==> src/rtl/rq_arbiter.sv <==
// rq_arbiter: packet-level round-robin arbiter that lets NUM_REQ request
// sources share the single logic-side interface of the RQ formatter.
// The grant is held from the sop beat until the handshaked last beat, so
// multi-beat write payloads are never interleaved with other traffic.
//
// Ports:
//   clk, rst            clock, asynchronous active-high reset
//   req_*               per-requester packed request fields, slice i per source
//   req_valid/sop/last  per-requester beat qualifiers
//   req_ready           beat accepted from requester i (owner only)
//   cfg_requester_id    Bus:Dev:Func, forwarded on rq_requester_id
//   rq_*                muxed request stream towards the RQ formatter
//   rq_ready            backpressure from the RQ formatter
//   grant               one-hot current owner, 0 when idle
//   err_sop_missing     sticky: a valid beat without sop was seen while idle
module rq_arbiter #(
  parameter int unsigned NUM_REQ    = 2,
  parameter int unsigned DATA_WIDTH = 256
) (
  input  logic                          clk,
  input  logic                          rst,
  input  logic [NUM_REQ*4-1:0]          req_type,
  input  logic [NUM_REQ*64-1:0]         req_addr,
  input  logic [NUM_REQ*11-1:0]         req_dword_count,
  input  logic [NUM_REQ*8-1:0]          req_tag,
  input  logic [NUM_REQ*3-1:0]          req_tc,
  input  logic [NUM_REQ*DATA_WIDTH-1:0] req_wr_data,
  input  logic [NUM_REQ-1:0]            req_valid,
  input  logic [NUM_REQ-1:0]            req_sop,
  input  logic [NUM_REQ-1:0]            req_last,
  output logic [NUM_REQ-1:0]            req_ready,
  input  logic [15:0]                   cfg_requester_id,
  output logic [3:0]                    rq_type,
  output logic [63:0]                   rq_addr,
  output logic [10:0]                   rq_dword_count,
  output logic [7:0]                    rq_tag,
  output logic [2:0]                    rq_tc,
  output logic [15:0]                   rq_requester_id,
  output logic [DATA_WIDTH-1:0]         rq_wr_data,
  output logic                          rq_valid,
  output logic                          rq_sop,
  output logic                          rq_last,
  input  logic                          rq_ready,
  output logic [NUM_REQ-1:0]            grant,
  output logic                          err_sop_missing
);

  localparam int unsigned IDX_W = (NUM_REQ > 1) ? $clog2(NUM_REQ) : 1;

  typedef enum logic {
    S_IDLE = 1'b0,
    S_BUSY = 1'b1
  } state_t;

  state_t               r_state;
  logic [NUM_REQ-1:0]   r_grant;
  logic [IDX_W-1:0]     r_owner;
  logic [IDX_W-1:0]     r_rr_ptr;
  logic                 r_err;

  logic                 w_busy;
  logic [NUM_REQ-1:0]   w_cand;
  logic [NUM_REQ-1:0]   w_bad;
  logic                 w_found;
  logic [IDX_W-1:0]     w_pick;
  logic [IDX_W-1:0]     w_scan_idx;
  logic [NUM_REQ-1:0]   w_pick_oh;
  logic                 w_xfer_last;

  // Per-requester views of the packed request buses.
  logic [3:0]            w_type  [NUM_REQ];
  logic [63:0]           w_addr  [NUM_REQ];
  logic [10:0]           w_dw    [NUM_REQ];
  logic [7:0]            w_tag   [NUM_REQ];
  logic [2:0]            w_tc    [NUM_REQ];
  logic [DATA_WIDTH-1:0] w_data  [NUM_REQ];

  for (genvar gi = 0; gi < NUM_REQ; gi++) begin : g_unpack
    assign w_type[gi] = req_type[gi*4 +: 4];
    assign w_addr[gi] = req_addr[gi*64 +: 64];
    assign w_dw[gi]   = req_dword_count[gi*11 +: 11];
    assign w_tag[gi]  = req_tag[gi*8 +: 8];
    assign w_tc[gi]   = req_tc[gi*3 +: 3];
    assign w_data[gi] = req_wr_data[gi*DATA_WIDTH +: DATA_WIDTH];
  end

  assign w_busy = (r_state == S_BUSY);
  assign w_cand = req_valid & req_sop;
  assign w_bad  = req_valid & ~req_sop;

  // Round-robin search: first candidate strictly after the last owner.
  always_comb begin
    w_found    = 1'b0;
    w_pick     = '0;
    w_scan_idx = '0;
    for (int unsigned k = 1; k <= NUM_REQ; k++) begin
      w_scan_idx = IDX_W'((32'(r_rr_ptr) + k) % NUM_REQ);
      if (!w_found && w_cand[w_scan_idx]) begin
        w_found = 1'b1;
        w_pick  = w_scan_idx;
      end
    end
  end

  always_comb begin
    w_pick_oh = '0;
    for (int unsigned i = 0; i < NUM_REQ; i++) begin
      w_pick_oh[i] = (w_pick == IDX_W'(i));
    end
  end

  // Owner's fields pass straight through while busy; everything is 0 when idle.
  always_comb begin
    rq_type         = '0;
    rq_addr         = '0;
    rq_dword_count  = '0;
    rq_tag          = '0;
    rq_tc           = '0;
    rq_requester_id = '0;
    rq_wr_data      = '0;
    rq_valid        = 1'b0;
    rq_sop          = 1'b0;
    rq_last         = 1'b0;
    if (w_busy) begin
      rq_type         = w_type[r_owner];
      rq_addr         = w_addr[r_owner];
      rq_dword_count  = w_dw[r_owner];
      rq_tag          = w_tag[r_owner];
      rq_tc           = w_tc[r_owner];
      rq_requester_id = cfg_requester_id;
      rq_wr_data      = w_data[r_owner];
      rq_valid        = req_valid[r_owner];
      rq_sop          = req_sop[r_owner];
      rq_last         = req_last[r_owner];
    end
  end

  assign w_xfer_last = rq_valid & rq_ready & rq_last;

  // r_grant is zero outside BUSY, so only the owner ever sees ready.
  assign req_ready       = r_grant & {NUM_REQ{rq_ready}};
  assign grant           = r_grant;
  assign err_sop_missing = r_err;

  // Arbitration FSM: decide in IDLE, hold the owner until its last beat.
  always_ff @(posedge clk or posedge rst) begin
    if (rst) begin
      r_state  <= S_IDLE;
      r_grant  <= '0;
      r_owner  <= '0;
      r_rr_ptr <= IDX_W'(NUM_REQ - 1);
      r_err    <= 1'b0;
    end else begin
      if ((r_state == S_IDLE) && (|w_bad)) begin
        r_err <= 1'b1;
      end
      case (r_state)
        S_IDLE: begin
          if (w_found) begin
            r_grant <= w_pick_oh;
            r_owner <= w_pick;
            r_state <= S_BUSY;
          end
        end
        S_BUSY: begin
          if (w_xfer_last) begin
            r_state  <= S_IDLE;
            r_grant  <= '0;
            r_rr_ptr <= r_owner;
          end
        end
        default: r_state <= S_IDLE;
      endcase
    end
  end

endmodule

==> config.mk <==
export PLATFORM = ihp-sg13g2
export DESIGN_NAME = rq_arbiter
export DESIGN_NICKNAME = d
export VERILOG_FILES = /design/src/rtl/rq_arbiter.sv
export SDC_FILE = /design/constraint.sdc
export NUM_CORES = 1
export LEC_CHECK = 0
export BUFFER_PORTS_ARGS = -buffer_cell sg13g2_buf_4
export CORE_AREA = 20 20 349 352
export CTS_CLUSTER_SIZE = 5
export DETAILED_ROUTE_END_ITERATION = 7
export DIE_AREA = 0 0 369 372
export GPL_ROUTABILITY_DRIVEN = 0
export GPL_TIMING_DRIVEN = 1
export PLACE_DENSITY_LB_ADDON = 0.08
export SYNTH_ARGS = -nofsm -noshare
export SYNTH_HDL_FRONTEND = slang
export SYNTH_SLANG_ARGS = --single-unit
==> constraint.sdc <==
create_clock -name clk -period 1 [get_ports clk]
set_clock_uncertainty 0.1 [all_clocks]
set_input_delay 0.1 -clock clk [delete_from_list [all_inputs] [get_ports clk]]
set_output_delay 0.1 -clock clk [all_outputs]
set_load 0.05 [all_outputs]
== Yosys cells after proc, flatten, opt, wreduce, memory -nomap -nowiden ==
Index checks and enable logic that the tools add are counted.
Cells by class
  order comparisons: 4
  reduce and logical (&&, ||, !) cells: 7
  shift-type cells: 0
  eq/ne operators: 2
  divide/modulo/power cells: 0
  bitwise operators: 9
  mux-type cells: 48
  add/subtract/negate cells: 2
  $mul: 0
Operators by type and width (number)
  256-bit two-way mux: 4
  64-bit two-way mux: 4
  11-bit two-way mux: 4
  8-bit two-way mux: 4
  1-bit two-way mux: 19
  16-bit two-way mux: 1
  4-bit two-way mux: 4
  3-bit two-way mux: 4
  2-bit AND: 3
  1-bit by 2-bit less-than comparator with 1-bit output (second input constant): 3
  2-bit AND reduction: 3
  2-bit two-way mux: 2
  2-bit case mux with 2 select lines: 1
  1-bit adder (second input constant): 2
  1-bit AND: 2
  2-bit greater-or-equal comparator (second input constant): 1
  1-bit logical AND: 2
  2-bit by 1-bit != test with 1-bit output (second input constant): 1
  2-bit != test (second input constant): 1
  1-bit NOT: 2
  1-bit NOT with 2-bit output: 1
  2-bit NOT: 1
  1-bit case mux with 2 select lines: 1
  2-bit OR reduction: 1
  1-bit logical NOT: 1
Word-level totals
  RAM bits: 0
  latch bits: 0
  logic and storage cells: 77
  memories kept: 0
  register bits after elaboration: 6
  memory bits (read-only): 0

== Logic depth before layout (Yosys ltp) ==
Gate-level depths: netlist of the first run.
  depth after elaboration: 10
  depth in mapped cells: 6
  gate-level depth less buffers: 3

== Least setup slack after synthesis of the first run ==
OpenSTA, ideal clock, no wires.
  path type: register to output
  start: reg r_owner
  end: out rq_wr_data[126]
  buffers on the path: 3
  slack: -0.140 ns
  arrival: 0.940 ns
  stages on the path, launching flop included: 6
  cell sequence: dfrbpq_1 buf_16 buf_4 buf_1 nand2_1 a21oi_1
On the way
  cells in the longest elaborated chain, start to end: 5
RTL lines
  start: declaration: line 57  | logic [IDX_W-1:0] r_owner;
  start signal: assignment: line 161  | r_owner <= w_pick;
  1-bit NOT with 2-bit output (implied by the code): line 131  | rq_wr_data = w_data[r_owner];
  256-bit two-way mux (implied by the code) (3 in a row): line 131
  256-bit two-way mux: line 124  | if (w_busy) begin
  end: declaration: line 39  | output logic [DATA_WIDTH-1:0] rq_wr_data,
No other way between the ends. The select of a mux whose other input is x is not followed.

== Final worst setup path of the first run ==
  start: reg r_owner
  end: out rq_wr_data[185]
The elaborated chain is that of the path after synthesis.

==> reports/qor.tcl, run 1 <==
set qor(final_util_pct) 35.4
set qor(root_buffer) {sg13g2_buf_16}
set qor(final_hold_viol_count) 0
set qor(antenna_cells) 0
set qor(setup_total_negative_slack_ns) -69.32
set qor(nNetsFinal) 3190
set qor(post-synth-top-area-fraction_pct) 49.8
set qor(maximum_count_of_clock_buffers_along_a_single_path) 2
set qor(violations) {setup timing}
set qor(route.detailed.wl_per_inst_um) 46.7
set qor(worst_slack_ns) -0.269
set qor(p_leak_nw) 4910
set qor(track_usage_pct) 10.3
set qor(final-instance-count-excl-fill) 2472
set qor(syn_area_per_cell_sq_um) 8.36
set qor(grt_first_pass_wirelength_um) 147000
set qor(period_share_pct) 127
set qor(tritoncts) {done}
set qor(clock-sinks) 6
set qor(boundaryPins) 1087
set qor(die_height_um) 372
set qor(seq_power_share_pct) 1.0
set qor(cts_made_buffers) 3
set qor(max_clock_freq_mhz) 788
set qor(post_synth_main_area_contributors) {sg13g2_nand2_1 50%, sg13g2_a21oi_1 31%, sg13g2_buf_2 5.4%}
set qor(maximum_number_of_pins_on_one_net_before_global_route_repair) 9
set qor(maxSlewHeadroom_pct) 89.1
set qor(fp.dieArea_sq_um) 137000
set qor(synth_seq_area_share_pct) 2.90
set qor(multi_input_area_sq_um) 11800
set qor(via_count_of_the_first_global_routing_pass) 14101
set qor(crit_path_end_kind) {output pin}
set qor(clk_transition_reported_paths_ns) 0.02
set qor(rsz0062_at_grt) {true}
set qor(starting_density_of_the_core_pct) 9.36
set qor(dr.first_iter.drc_count) 605
set qor(clkLatencyLatePin_ns) 0.12
set qor(syn_to_final_growth_pct) 278
set qor(min_period_ns) 1.27
set qor(report.final.setup_viol) 353
set qor(synth.cell_area_sq_um) 10100
set qor(pwr_density_cell_nw_per_um2) 1320
set qor(hold-worst-slack_ns) 0.0799
set qor(report.final.slew_viol_count) 0
set qor(crit_fanout) 8
set qor(swShare_pct) 49.5
set qor(cp.arrival_ns) 1.07
set qor(hpwl_um) 107000
set qor(crit_type) {reg -> out}
set qor(wl_metal2_um) 58200
set qor(syn_inst) 1211
set qor(first_pass_iters) 4
set qor(netlist.top_cell.by_area) {sg13g2_nand2_1}
set qor(tapCellCount) 0
set qor(grt-ovfl-total) 0
set qor(route.metal4.wl_um) 2680
set qor(viasPerCell) 5.20
set qor(status) {finished with violations}
set qor(tightestPinTransition_ns) 0.274
set qor(core_area_sq_um) 108000
set qor(worst_ir_drop_vdd_mv) 47.0
set qor(final_antenna_net_count) 0
set qor(holdPathStages) 3
set qor(max-cap-violations) 0
set qor(synth-seq-cells) 6
set qor(dp_cells) 2438
set qor(p_switching_mw) 25.1
set qor(port_buffers) 1086
set qor(hp-class) {in -> reg}
set qor(area.sequential_sq_um) 298
set qor(num-fill-cells) 7164
set qor(synth-warning-count) 1
set qor(pwr-share-comb_pct) 97.9
set qor(drive_gt1_share_pct) 83.7
set qor(net_count_of_the_mapped_netlist) 1928
set qor(rows) 87
set qor(dr_wl_metal3_um) 54100
set qor(internal_power_component_mw) 25.6
set qor(drv_fanout) 0
set qor(die_x_um) 369
set qor(dr_total_vias) 12845
set qor(wl_um) 116000
set qor(startpoint_type) {flip-flop}
set qor(grt_antenna_before_repair) 0
set qor(ff2ff_path_depth) 6
set qor(share_clk_of_total_power_pct) 1.1
set qor(route.detailed.drc) 0
set qor(postCtsHoldBufs) 0
set qor(synth.distinct_cells) 18
set qor(worst-endpoint-required_ns) 0.80
set qor(h_tree_levels) 1
==> kinds of logic (layout without fill, tap and decap cells) <==
logic type      count (synthesis)  count (layout)  share of synthesized area [%]
compound gates                356             356                           31.9
flops                           6               6                           2.90
buf+inv                       126            1387                           12.4
simple gates                  720             720                           52.2
mux                             3               3                          0.538
==> worst max-delay path, cell delays in order (launching register included) <==
cell	delay (ns)
sg13g2_dfrbpq_2	0.26
sg13g2_buf_8	0.11
sg13g2_buf_16	0.08
sg13g2_buf_16	0.08
sg13g2_buf_16	0.08
sg13g2_nand2_1	0.06
sg13g2_a21oi_2	0.13
sg13g2_buf_8	0.13
==> area by class of cell <==
cell class,instances,area share [%]
multi-input cells,1079,30.9
flip-flops and latches,6,0.777
inverters,6,0.123
repair buffers,1377,67.8
clock buffers,4,0.374
==> per-stage QoR <==
stage	setup slack (ns)	cell area, sq um	total power, mW
5_1_grt	-0.352	38300	52.7
3_5_place_dp	-0.506	29800	36.2
3_3_place_gp	-0.234	29700	36.2
6_report	-0.269	38300	50.6
2_1_floorplan	-0.121	11700	19.3
4_1_cts	-0.317	34100	44.2
==> cells in the mapped netlist <==
| cell | count |
|---|---|
| sg13g2_a22oi_1 | 2 |
| sg13g2_nand3_1 | 1 |
| sg13g2_a21oi_1 | 348 |
| sg13g2_nand2_1 | 695 |
| sg13g2_nand4_1 | 2 |
| sg13g2_buf_1 | 36 |
| sg13g2_buf_16 | 1 |
| sg13g2_and4_1 | 1 |
| sg13g2_mux2_1 | 3 |
| sg13g2_buf_2 | 60 |
| sg13g2_buf_8 | 4 |
| sg13g2_o21ai_1 | 6 |
| sg13g2_buf_4 | 19 |
| sg13g2_and2_1 | 20 |
| sg13g2_inv_4 | 1 |
| sg13g2_inv_1 | 5 |
| sg13g2_dfrbpq_1 | 6 |
| sg13g2_nand3b_1 | 1 |
==> routing by layer <==
| metal | track usage [%] | vias to the layer above | share of wire (%) |
|---|---|---|---|
| Metal2 | 24.0 | 6185 | 50 |
| Metal5 | 0.180 | - | 0.52 |
| Metal4 | 0.197 | 14 | 2.3 |
| Metal1 | - | 6443 | - |
| Metal3 | 17.6 | 203 | 47 |
==> path summary, 6_finish.rpt <==
path / end / slack (ns) / from
max: rq_wr_data[185] / -0.27 / r_owner
min: grant[0] / 0.08 / req_valid[0]
min in group asynchronous: r_state / 0.22 / rst
max in group asynchronous: grant[1] / 0.55 / rst
min reg2reg: err_sop_missing / 0.20 / err_sop_missing
max reg2reg: grant[0] / -0.18 / r_owner
==> power groups by stage <==
stage,combinational [mW],clock (mW),sequential [mW]
finish,49.6,0.546,0.519
global route,51.6,0.562,0.530
CTS,43.2,0.545,0.507
detailed placement,35.7,0,0.514
global placement,35.7,0,0.507
floorplan,18.8,0,0.534
==> placed cells by master (no fill, tap or decap) <==
cell type	n
sg13g2_nand3b_1	1
sg13g2_inv_2	1
sg13g2_nand2_1	309
sg13g2_buf_2	42
sg13g2_and2_2	2
sg13g2_inv_8	1
sg13g2_dfrbpq_1	4
sg13g2_inv_1	4
sg13g2_and4_1	1
sg13g2_nand4_1	2
sg13g2_a21oi_2	343
sg13g2_and2_1	18
sg13g2_o21ai_1	6
sg13g2_mux2_1	3
sg13g2_a21oi_1	5
sg13g2_a22oi_1	2
sg13g2_buf_4	777
sg13g2_buf_16	91
sg13g2_dfrbpq_2	2
sg13g2_nand3_1	1
sg13g2_nand2_2	386
sg13g2_buf_1	48
sg13g2_buf_8	423
==> state kept, by name, summed over array words and instances, names as in the netlist <==
name,flops
grant,2
err_sop_missing,1
r_owner,1
r_rr_ptr,1
r_state,1
==> timing repair <==
action / CTS / global route
setup endpoints to repair: 369 / 369
resized for setup: 517 / 557
pin swaps: 117 / 244
setup buffers: 14 / 23
gates cloned: 0 / 0
No activity file was read; power rests on OpenSTA's default activity.
==> inputs of run 2 (changes only) <==
SKIP_CTS_REPAIR_TIMING = 1   (was default)
TNS_END_PERCENT = 30   (was default)
==> run 2 against run 1 <==
  * The flow still finishes with violations (setup timing)
  * Sequential power up 0.8%
  * Sequential share of layout area grew 0.12 points
  * Routed wire length up 1.7%
  * First-iteration DRC count up 4.6%
  * Critical path depth unchanged
  * Critical path type unchanged
  * Final area decreased by 13%
==> reports/qor.tcl, run 2 (synthesis gave the netlist of run 1 again) <==
set qor(maxSlewHeadroom_pct) 92.1 ;# +3.0 points
set qor(worst_path_largest_cell_delay_ns) 0.25 ;# about the same
set qor(min_period_ns) 1.27 ;# -0.00101 ns
set qor(worst_hold_startpoint) {req_valid[0]}
set qor(worst_setup_slack_for_register_to_register_paths_ns) -0.20 ;# -0.02 ns
set qor(crit_path_top_delay_cell) {sg13g2_dfrbpq_2}
set qor(critical_path.startpoint) {r_owner}
set qor(pwr_density_cell_nw_per_um2) 1290 ;# -2.4%
set qor(nNetsFinal) 3155 ;# -1.1%
set qor(final_hold_viol_count) 0 ;# unchanged
set qor(clkLatencyLatePin_ns) 0.12 ;# about the same
set qor(dr_total_vias) 12869 ;# +0.19%
set qor(final_antenna_net_count) 0 ;# unchanged
set qor(worst_ir_drop_vdd_mv) 24.0 ;# -49%
set qor(hpwl_um) 110000 ;# +2.2%
set qor(num-fill-cells) 7525 ;# +5.0%
set qor(critical_path.reg2reg.endpoint) {grant[0]}
set qor(syn_to_final_growth_pct) 228
set qor(track_usage_pct) 10.5 ;# +0.15 points
set qor(swShare_pct) 54.5 ;# +4.9 points
set qor(status) {finished with violations}
set qor(worst-endpoint-required_ns) 0.80 ;# about the same
set qor(dr_wl_metal3_um) 54200 ;# +0.34%
set qor(ff2ff_path_depth) 6 ;# unchanged
set qor(drive_gt1_share_pct) 68.0 ;# -16 points
set qor(cp.arrival_ns) 1.07 ;# about the same
set qor(placement.setup.worst_slack_ns) -0.633 ;# -0.127 ns
set qor(viasPerCell) 5.28 ;# +1.7%
set qor(fp.dieArea_sq_um) 137000 ;# unchanged
set qor(clock-sinks) 6 ;# unchanged
set qor(p_leak_nw) 5080 ;# +3.4%
set qor(internal_power_component_mw) 19.5 ;# -24%
set qor(multi_input_area_sq_um) 10400 ;# -12%
set qor(crit_end) {rq_wr_data[202]}
set qor(antenna_cells) 0 ;# unchanged
set qor(startpoint_type) {flip-flop}
set qor(pwr-share-comb_pct) 97.5 ;# -0.4 points
set qor(worst_slack_ns) -0.268 ;# +0.00101 ns
set qor(report.final.setup_viol) 361 ;# +2.3%
set qor(tritoncts) {done}
set qor(rsz0062_at_grt) {true}
set qor(via_count_of_the_first_global_routing_pass) 13760 ;# -2.4%
set qor(period_share_pct) 127 ;# about the same
set qor(area.sequential_sq_um) 298 ;# unchanged
set qor(report.final.slew_viol_count) 0 ;# unchanged
set qor(wl_metal2_um) 60600 ;# +4.0%
set qor(final_common_cell) {sg13g2_buf_4}
set qor(critical_path_cell_by_cell) {buf_8 -> buf_16 -> buf_1 -> buf_1 -> nand2_1 -> a21oi_2 -> buf_4}
set qor(rows) 87 ;# unchanged
set qor(route.metal4.wl_um) 2220 ;# -17%
set qor(grt_first_pass_wirelength_um) 148000 ;# +0.85%
set qor(route.detailed.drc) 0 ;# unchanged
set qor(hp-class) {in -> reg}
set qor(h_tree_levels) 1 ;# unchanged
set qor(place_area_sq_um) 28600 ;# -3.9%
set qor(crit_path_end_kind) {output pin}
set qor(wl_um) 117000 ;# +1.7%
set qor(crit_fanout) 6 ;# -2
set qor(seq_power_share_pct) 1.2 ;# +0.2 points
set qor(tapCellCount) 0 ;# unchanged
set qor(final-instance-count-excl-fill) 2436 ;# -1.5%
set qor(maximum_count_of_clock_buffers_along_a_single_path) 2 ;# unchanged
set qor(stdcell_area_sq_um) 33200 ;# -13%
set qor(largest_register_ff_count) 2 ;# unchanged
set qor(boundaryPins) 1087 ;# unchanged
set qor(clk_transition_reported_paths_ns) 0.02 ;# about the same
set qor(die_x_um) 369 ;# unchanged
set qor(grt_antenna_before_repair) 0 ;# unchanged
set qor(critical_path.reg2reg.startpoint) {r_owner}
set qor(core_area_sq_um) 108000 ;# unchanged
set qor(route.detailed.wl_per_inst_um) 48.2 ;# +3.2%
set qor(share_clk_of_total_power_pct) 1.3 ;# +0.2 points
set qor(max-cap-violations) 0 ;# unchanged
set qor(cts_made_buffers) 3 ;# unchanged
set qor(max_clock_freq_mhz) 789 ;# about the same
set qor(starting_density_of_the_core_pct) 9.36 ;# unchanged
set qor(crit_type) {reg -> out}
set qor(grt-ovfl-total) 0 ;# unchanged
set qor(port_buffers) 1086 ;# unchanged
set qor(die_height_um) 372 ;# unchanged
set qor(maximum_number_of_pins_on_one_net_before_global_route_repair) 9 ;# unchanged
set qor(dr.first_iter.drc_count) 633 ;# +4.6%
set qor(most-common-layout-cells) {921 x sg13g2_buf_4, 585 x sg13g2_nand2_1, 285 x sg13g2_buf_8}
set qor(first_pass_iters) 5 ;# +1
set qor(drv_fanout) 0 ;# unchanged
set qor(p_switching_mw) 23.3 ;# -7.0%
set qor(dp_cells) 2421 ;# -0.70%
set qor(root_buffer) {sg13g2_buf_16}
set qor(tightestPinTransition_ns) 0.199 ;# -0.0747 ns
set qor(hold-worst-slack_ns) 0.0820 ;# +0.00207 ns
set qor(violations) {setup timing}
set qor(critPathMostFrequentCell) {sg13g2_buf_1}
## run 2: area by class of cell
cell class	count	share of cell area (%)
clock buffer	3	0.410
inverter	6	0.153
multi-input combinational	1079	31.4
sequential	6	0.897
timing repair buffer	1342	67.2
## run 2: critical path: cells and delay by family, from the launching register on
family          cells  cell delay, ns
flops               1            0.25
simple gates        1            0.13
buf+inv             5            0.48
compound gates      1            0.09
## run 2: worst min-delay path by stage
stage	slack, ns	to	cells after the start
finish	0.08	grant[0]	3
global route	0.09	grant[0]	3
CTS	0.07	grant[0]	3
detailed placement	0.18	err_sop_missing	2
global placement	0.18	err_sop_missing	2
floorplan	0.11	grant[0]	2
## run 2: layer usage
layer   share of wire (%)  global-route usage [%]
Metal5               0.39                   0.143
Metal4                1.9                   0.197
Metal3                 46                    17.6
Metal2                 52                    24.6
## run 2: power by group through the flow
| stage | logic, mW | registers [mW] | clock network (mW) |
|---|---|---|---|
| 6_report | 41.8 | 0.523 | 0.543 |
| 5_1_grt | 43.7 | 0.528 | 0.558 |
| 4_1_cts | 34.6 | 0.491 | 0.546 |
| 3_5_place_dp | 34.5 | 0.494 | 0 |
| 3_3_place_gp | 34.6 | 0.491 | 0 |
| 2_1_floorplan | 17.6 | 0.531 | 0 |
## run 2: metrics by stage
stage	util (%)	power (mW)	setup TNS [ns]
floorplan	-	18.1	-29.46
global placement	26.4	35.1	-50.18
detailed placement	26.5	35.0	-87.22
CTS	26.6	35.7	-140.40
global route	30.7	44.7	-96.17
finish	30.7	42.8	-67.24
==> inputs of run 3 (changes only) <==
PLACE_DENSITY = 0.37   (was default)
PLACE_DENSITY_LB_ADDON = default   (was 0.08)
==> run 3 against run 2 <==
  * Non-clock buffer count up 35
  * Combinational power down 2%
  * Largest power group unchanged
  * Die area stayed put
  * The flow still finishes with violations (setup timing)
  * Via count grew 3.6%
  * Fmax down 3.8%
  * Clock-buffer cell count unchanged
  * First-iteration DRC count is 11% higher
==> reports/qor.tcl, run 3 (synthesis gave the netlist of run 1 again) <==
set qor(pwr-share-comb_pct) 97.5 ;# about the same
set qor(tightestPinTransition_ns) 0.241 ;# +0.0422 ns
set qor(maxSlewHeadroom_pct) 90.4 ;# -1.7 points
set qor(grt_antenna_before_repair) 0 ;# unchanged
set qor(maximum_count_of_clock_buffers_along_a_single_path) 2 ;# unchanged
set qor(cts_made_buffers) 3 ;# unchanged
set qor(final_antenna_net_count) 0 ;# unchanged
set qor(grt_first_pass_wirelength_um) 165000 ;# +11%
set qor(highest_layer) {Metal5}
set qor(status) {finished with violations}
set qor(grt-ovfl-total) 0 ;# unchanged
set qor(drv_fanout) 0 ;# unchanged
set qor(fp.dieArea_sq_um) 137000 ;# unchanged
set qor(rows) 87 ;# unchanged
set qor(worst-endpoint-required_ns) 0.80 ;# about the same
set qor(p_switching_mw) 24.0 ;# +2.8%
set qor(report.final.setup_viol) 363 ;# +0.55%
set qor(max-cap-violations) 0 ;# unchanged
set qor(swShare_pct) 57.1 ;# +2.7 points
set qor(clkLatencyLatePin_ns) 0.12 ;# about the same
set qor(rsz0062_at_grt) {true}
set qor(share_clk_of_total_power_pct) 1.3 ;# about the same
set qor(route.metal4.wl_um) 2370 ;# +6.4%
set qor(most-common-layout-cells) {964 x sg13g2_buf_4, 615 x sg13g2_nand2_1, 229 x sg13g2_buf_8}
set qor(final-instance-count-excl-fill) 2471 ;# +1.4%
set qor(cp.arrival_ns) 1.12 ;# +0.05 ns
set qor(wl_um) 132000 ;# +13%
set qor(wl_metal2_um) 66000 ;# +8.9%
set qor(crit_fanout) 8 ;# +2
set qor(internal_power_component_mw) 18.0 ;# -7.8%
set qor(worst_slack_ns) -0.318 ;# -0.0503 ns
set qor(tapCellCount) 0 ;# unchanged
set qor(route.detailed.drc) 0 ;# unchanged
set qor(crit_path_end_kind) {output pin}
set qor(num-fill-cells) 7584 ;# +0.78%
set qor(boundaryPins) 1087 ;# unchanged
set qor(seq_power_share_pct) 1.2 ;# about the same
set qor(startpoint_type) {flip-flop}
set qor(antenna_cells) 0 ;# unchanged
set qor(drive_gt1_share_pct) 63.6 ;# -4.4 points
set qor(final_common_cell) {sg13g2_buf_4}
set qor(core_area_sq_um) 108000 ;# unchanged
set qor(clock-sinks) 6 ;# unchanged
set qor(via_count_of_the_first_global_routing_pass) 14213 ;# +3.3%
set qor(p_leak_nw) 5110 ;# +0.62%
set qor(dr.first_iter.drc_count) 700 ;# +11%
set qor(die_height_um) 372 ;# unchanged
set qor(period_share_pct) 132 ;# +5.0 points
set qor(dp_cells) 2468 ;# +1.9%
set qor(route.detailed.wl_per_inst_um) 53.6 ;# +11%
set qor(min_period_ns) 1.32 ;# +0.0503 ns
set qor(syn_to_final_growth_pct) 218
set qor(h_tree_levels) 1 ;# unchanged
set qor(violations) {setup timing}
set qor(clk_transition_reported_paths_ns) 0.02 ;# about the same
set qor(dr_total_vias) 13331 ;# +3.6%
set qor(largest_register_ff_count) 2 ;# unchanged
set qor(starting_density_of_the_core_pct) 9.36 ;# unchanged
set qor(report.final.slew_viol_count) 0 ;# unchanged
set qor(track_usage_pct) 11.9 ;# +1.4 points
set qor(viasPerCell) 5.39 ;# +2.1%
set qor(tritoncts) {done}
set qor(first_pass_iters) 4 ;# -1
set qor(maximum_number_of_pins_on_one_net_before_global_route_repair) 9 ;# unchanged
set qor(root_buffer) {sg13g2_buf_16}
set qor(worst_ir_drop_vdd_mv) 26.8 ;# +12%
set qor(max_clock_freq_mhz) 758 ;# -3.8%
set qor(crit_type) {reg -> out}
set qor(final_hold_viol_count) 0 ;# unchanged
set qor(dr_wl_metal3_um) 64100 ;# +18%
set qor(totalPowerFinal_mw) 41.9 ;# -2.1%
set qor(port_buffers) 1086 ;# unchanged
set qor(die_x_um) 369 ;# unchanged
set qor(hp-class) {in -> reg}
set qor(hold-worst-slack_ns) 0.0733 ;# -0.00868 ns
set qor(hpwl_um) 125000 ;# +14%
set qor(pwr_density_cell_nw_per_um2) 1300 ;# +1.0%
set qor(nNetsFinal) 3190 ;# +1.1%
## run 3: critical path: stages (launching register included)
cell,delay (ns)
sg13g2_dfrbpq_2,0.23
sg13g2_buf_16,0.10
sg13g2_buf_8,0.09
sg13g2_buf_16,0.09
sg13g2_buf_16,0.07
sg13g2_buf_1,0.09
sg13g2_nand2_1,0.08
sg13g2_a21oi_2,0.11
sg13g2_buf_8,0.12
## run 3: cell type report
cell class	count	area [sq um]	share of cell area [%]
clock buffer	3	136	0.423
inverter	6	47.2	0.147
multi-input combinational	1079	10000	31.2
sequential	6	296	0.919
timing repair buffer	1377	21700	67.3
## run 3: power by group through the flow
stage | registers [mW] | clock network (mW) | logic, mW
2_1_floorplan | 0.531 | 0 | 17.6
3_3_place_gp | 0.495 | 0 | 35.5
3_5_place_dp | 0.495 | 0 | 35.5
4_1_cts | 0.494 | 0.538 | 35.7
5_1_grt | 0.514 | 0.552 | 42.7
6_report | 0.502 | 0.538 | 40.9
## run 3: worst paths after layout
check                                     to  slack (ns)       startpoint  cells after the start
setup / recovery           rq_dword_count[3]       -0.32          r_owner                      8
hold / removal                      grant[0]        0.07     req_valid[0]                      3
setup reg to reg                    grant[1]       -0.26          r_owner                      7
hold reg to reg              err_sop_missing        0.20  err_sop_missing                      2
max in group asynchronous            r_owner        0.54              rst                      2
min in group asynchronous    err_sop_missing        0.24              rst                      2
## run 3: per-layer routing
layer,track usage (%),vias to the layer above
Metal5,0,-
Metal4,0.0956,2
Metal3,21.1,279
Metal2,27.1,6610
Metal1,-,6440
## run 3: metrics by stage
step	cell area, sq um	utilization, %	worst slack, ns	setup TNS [ns]
2_1_floorplan	10700	-	-0.136	-29.46
3_3_place_gp	28800	26.6	-0.417	-72.39
3_5_place_dp	28800	26.7	-0.770	-195.85
4_1_cts	29000	26.8	-0.925	-252.37
5_1_grt	32200	29.8	-0.426	-123.78
6_report	32200	29.8	-0.318	-85.90
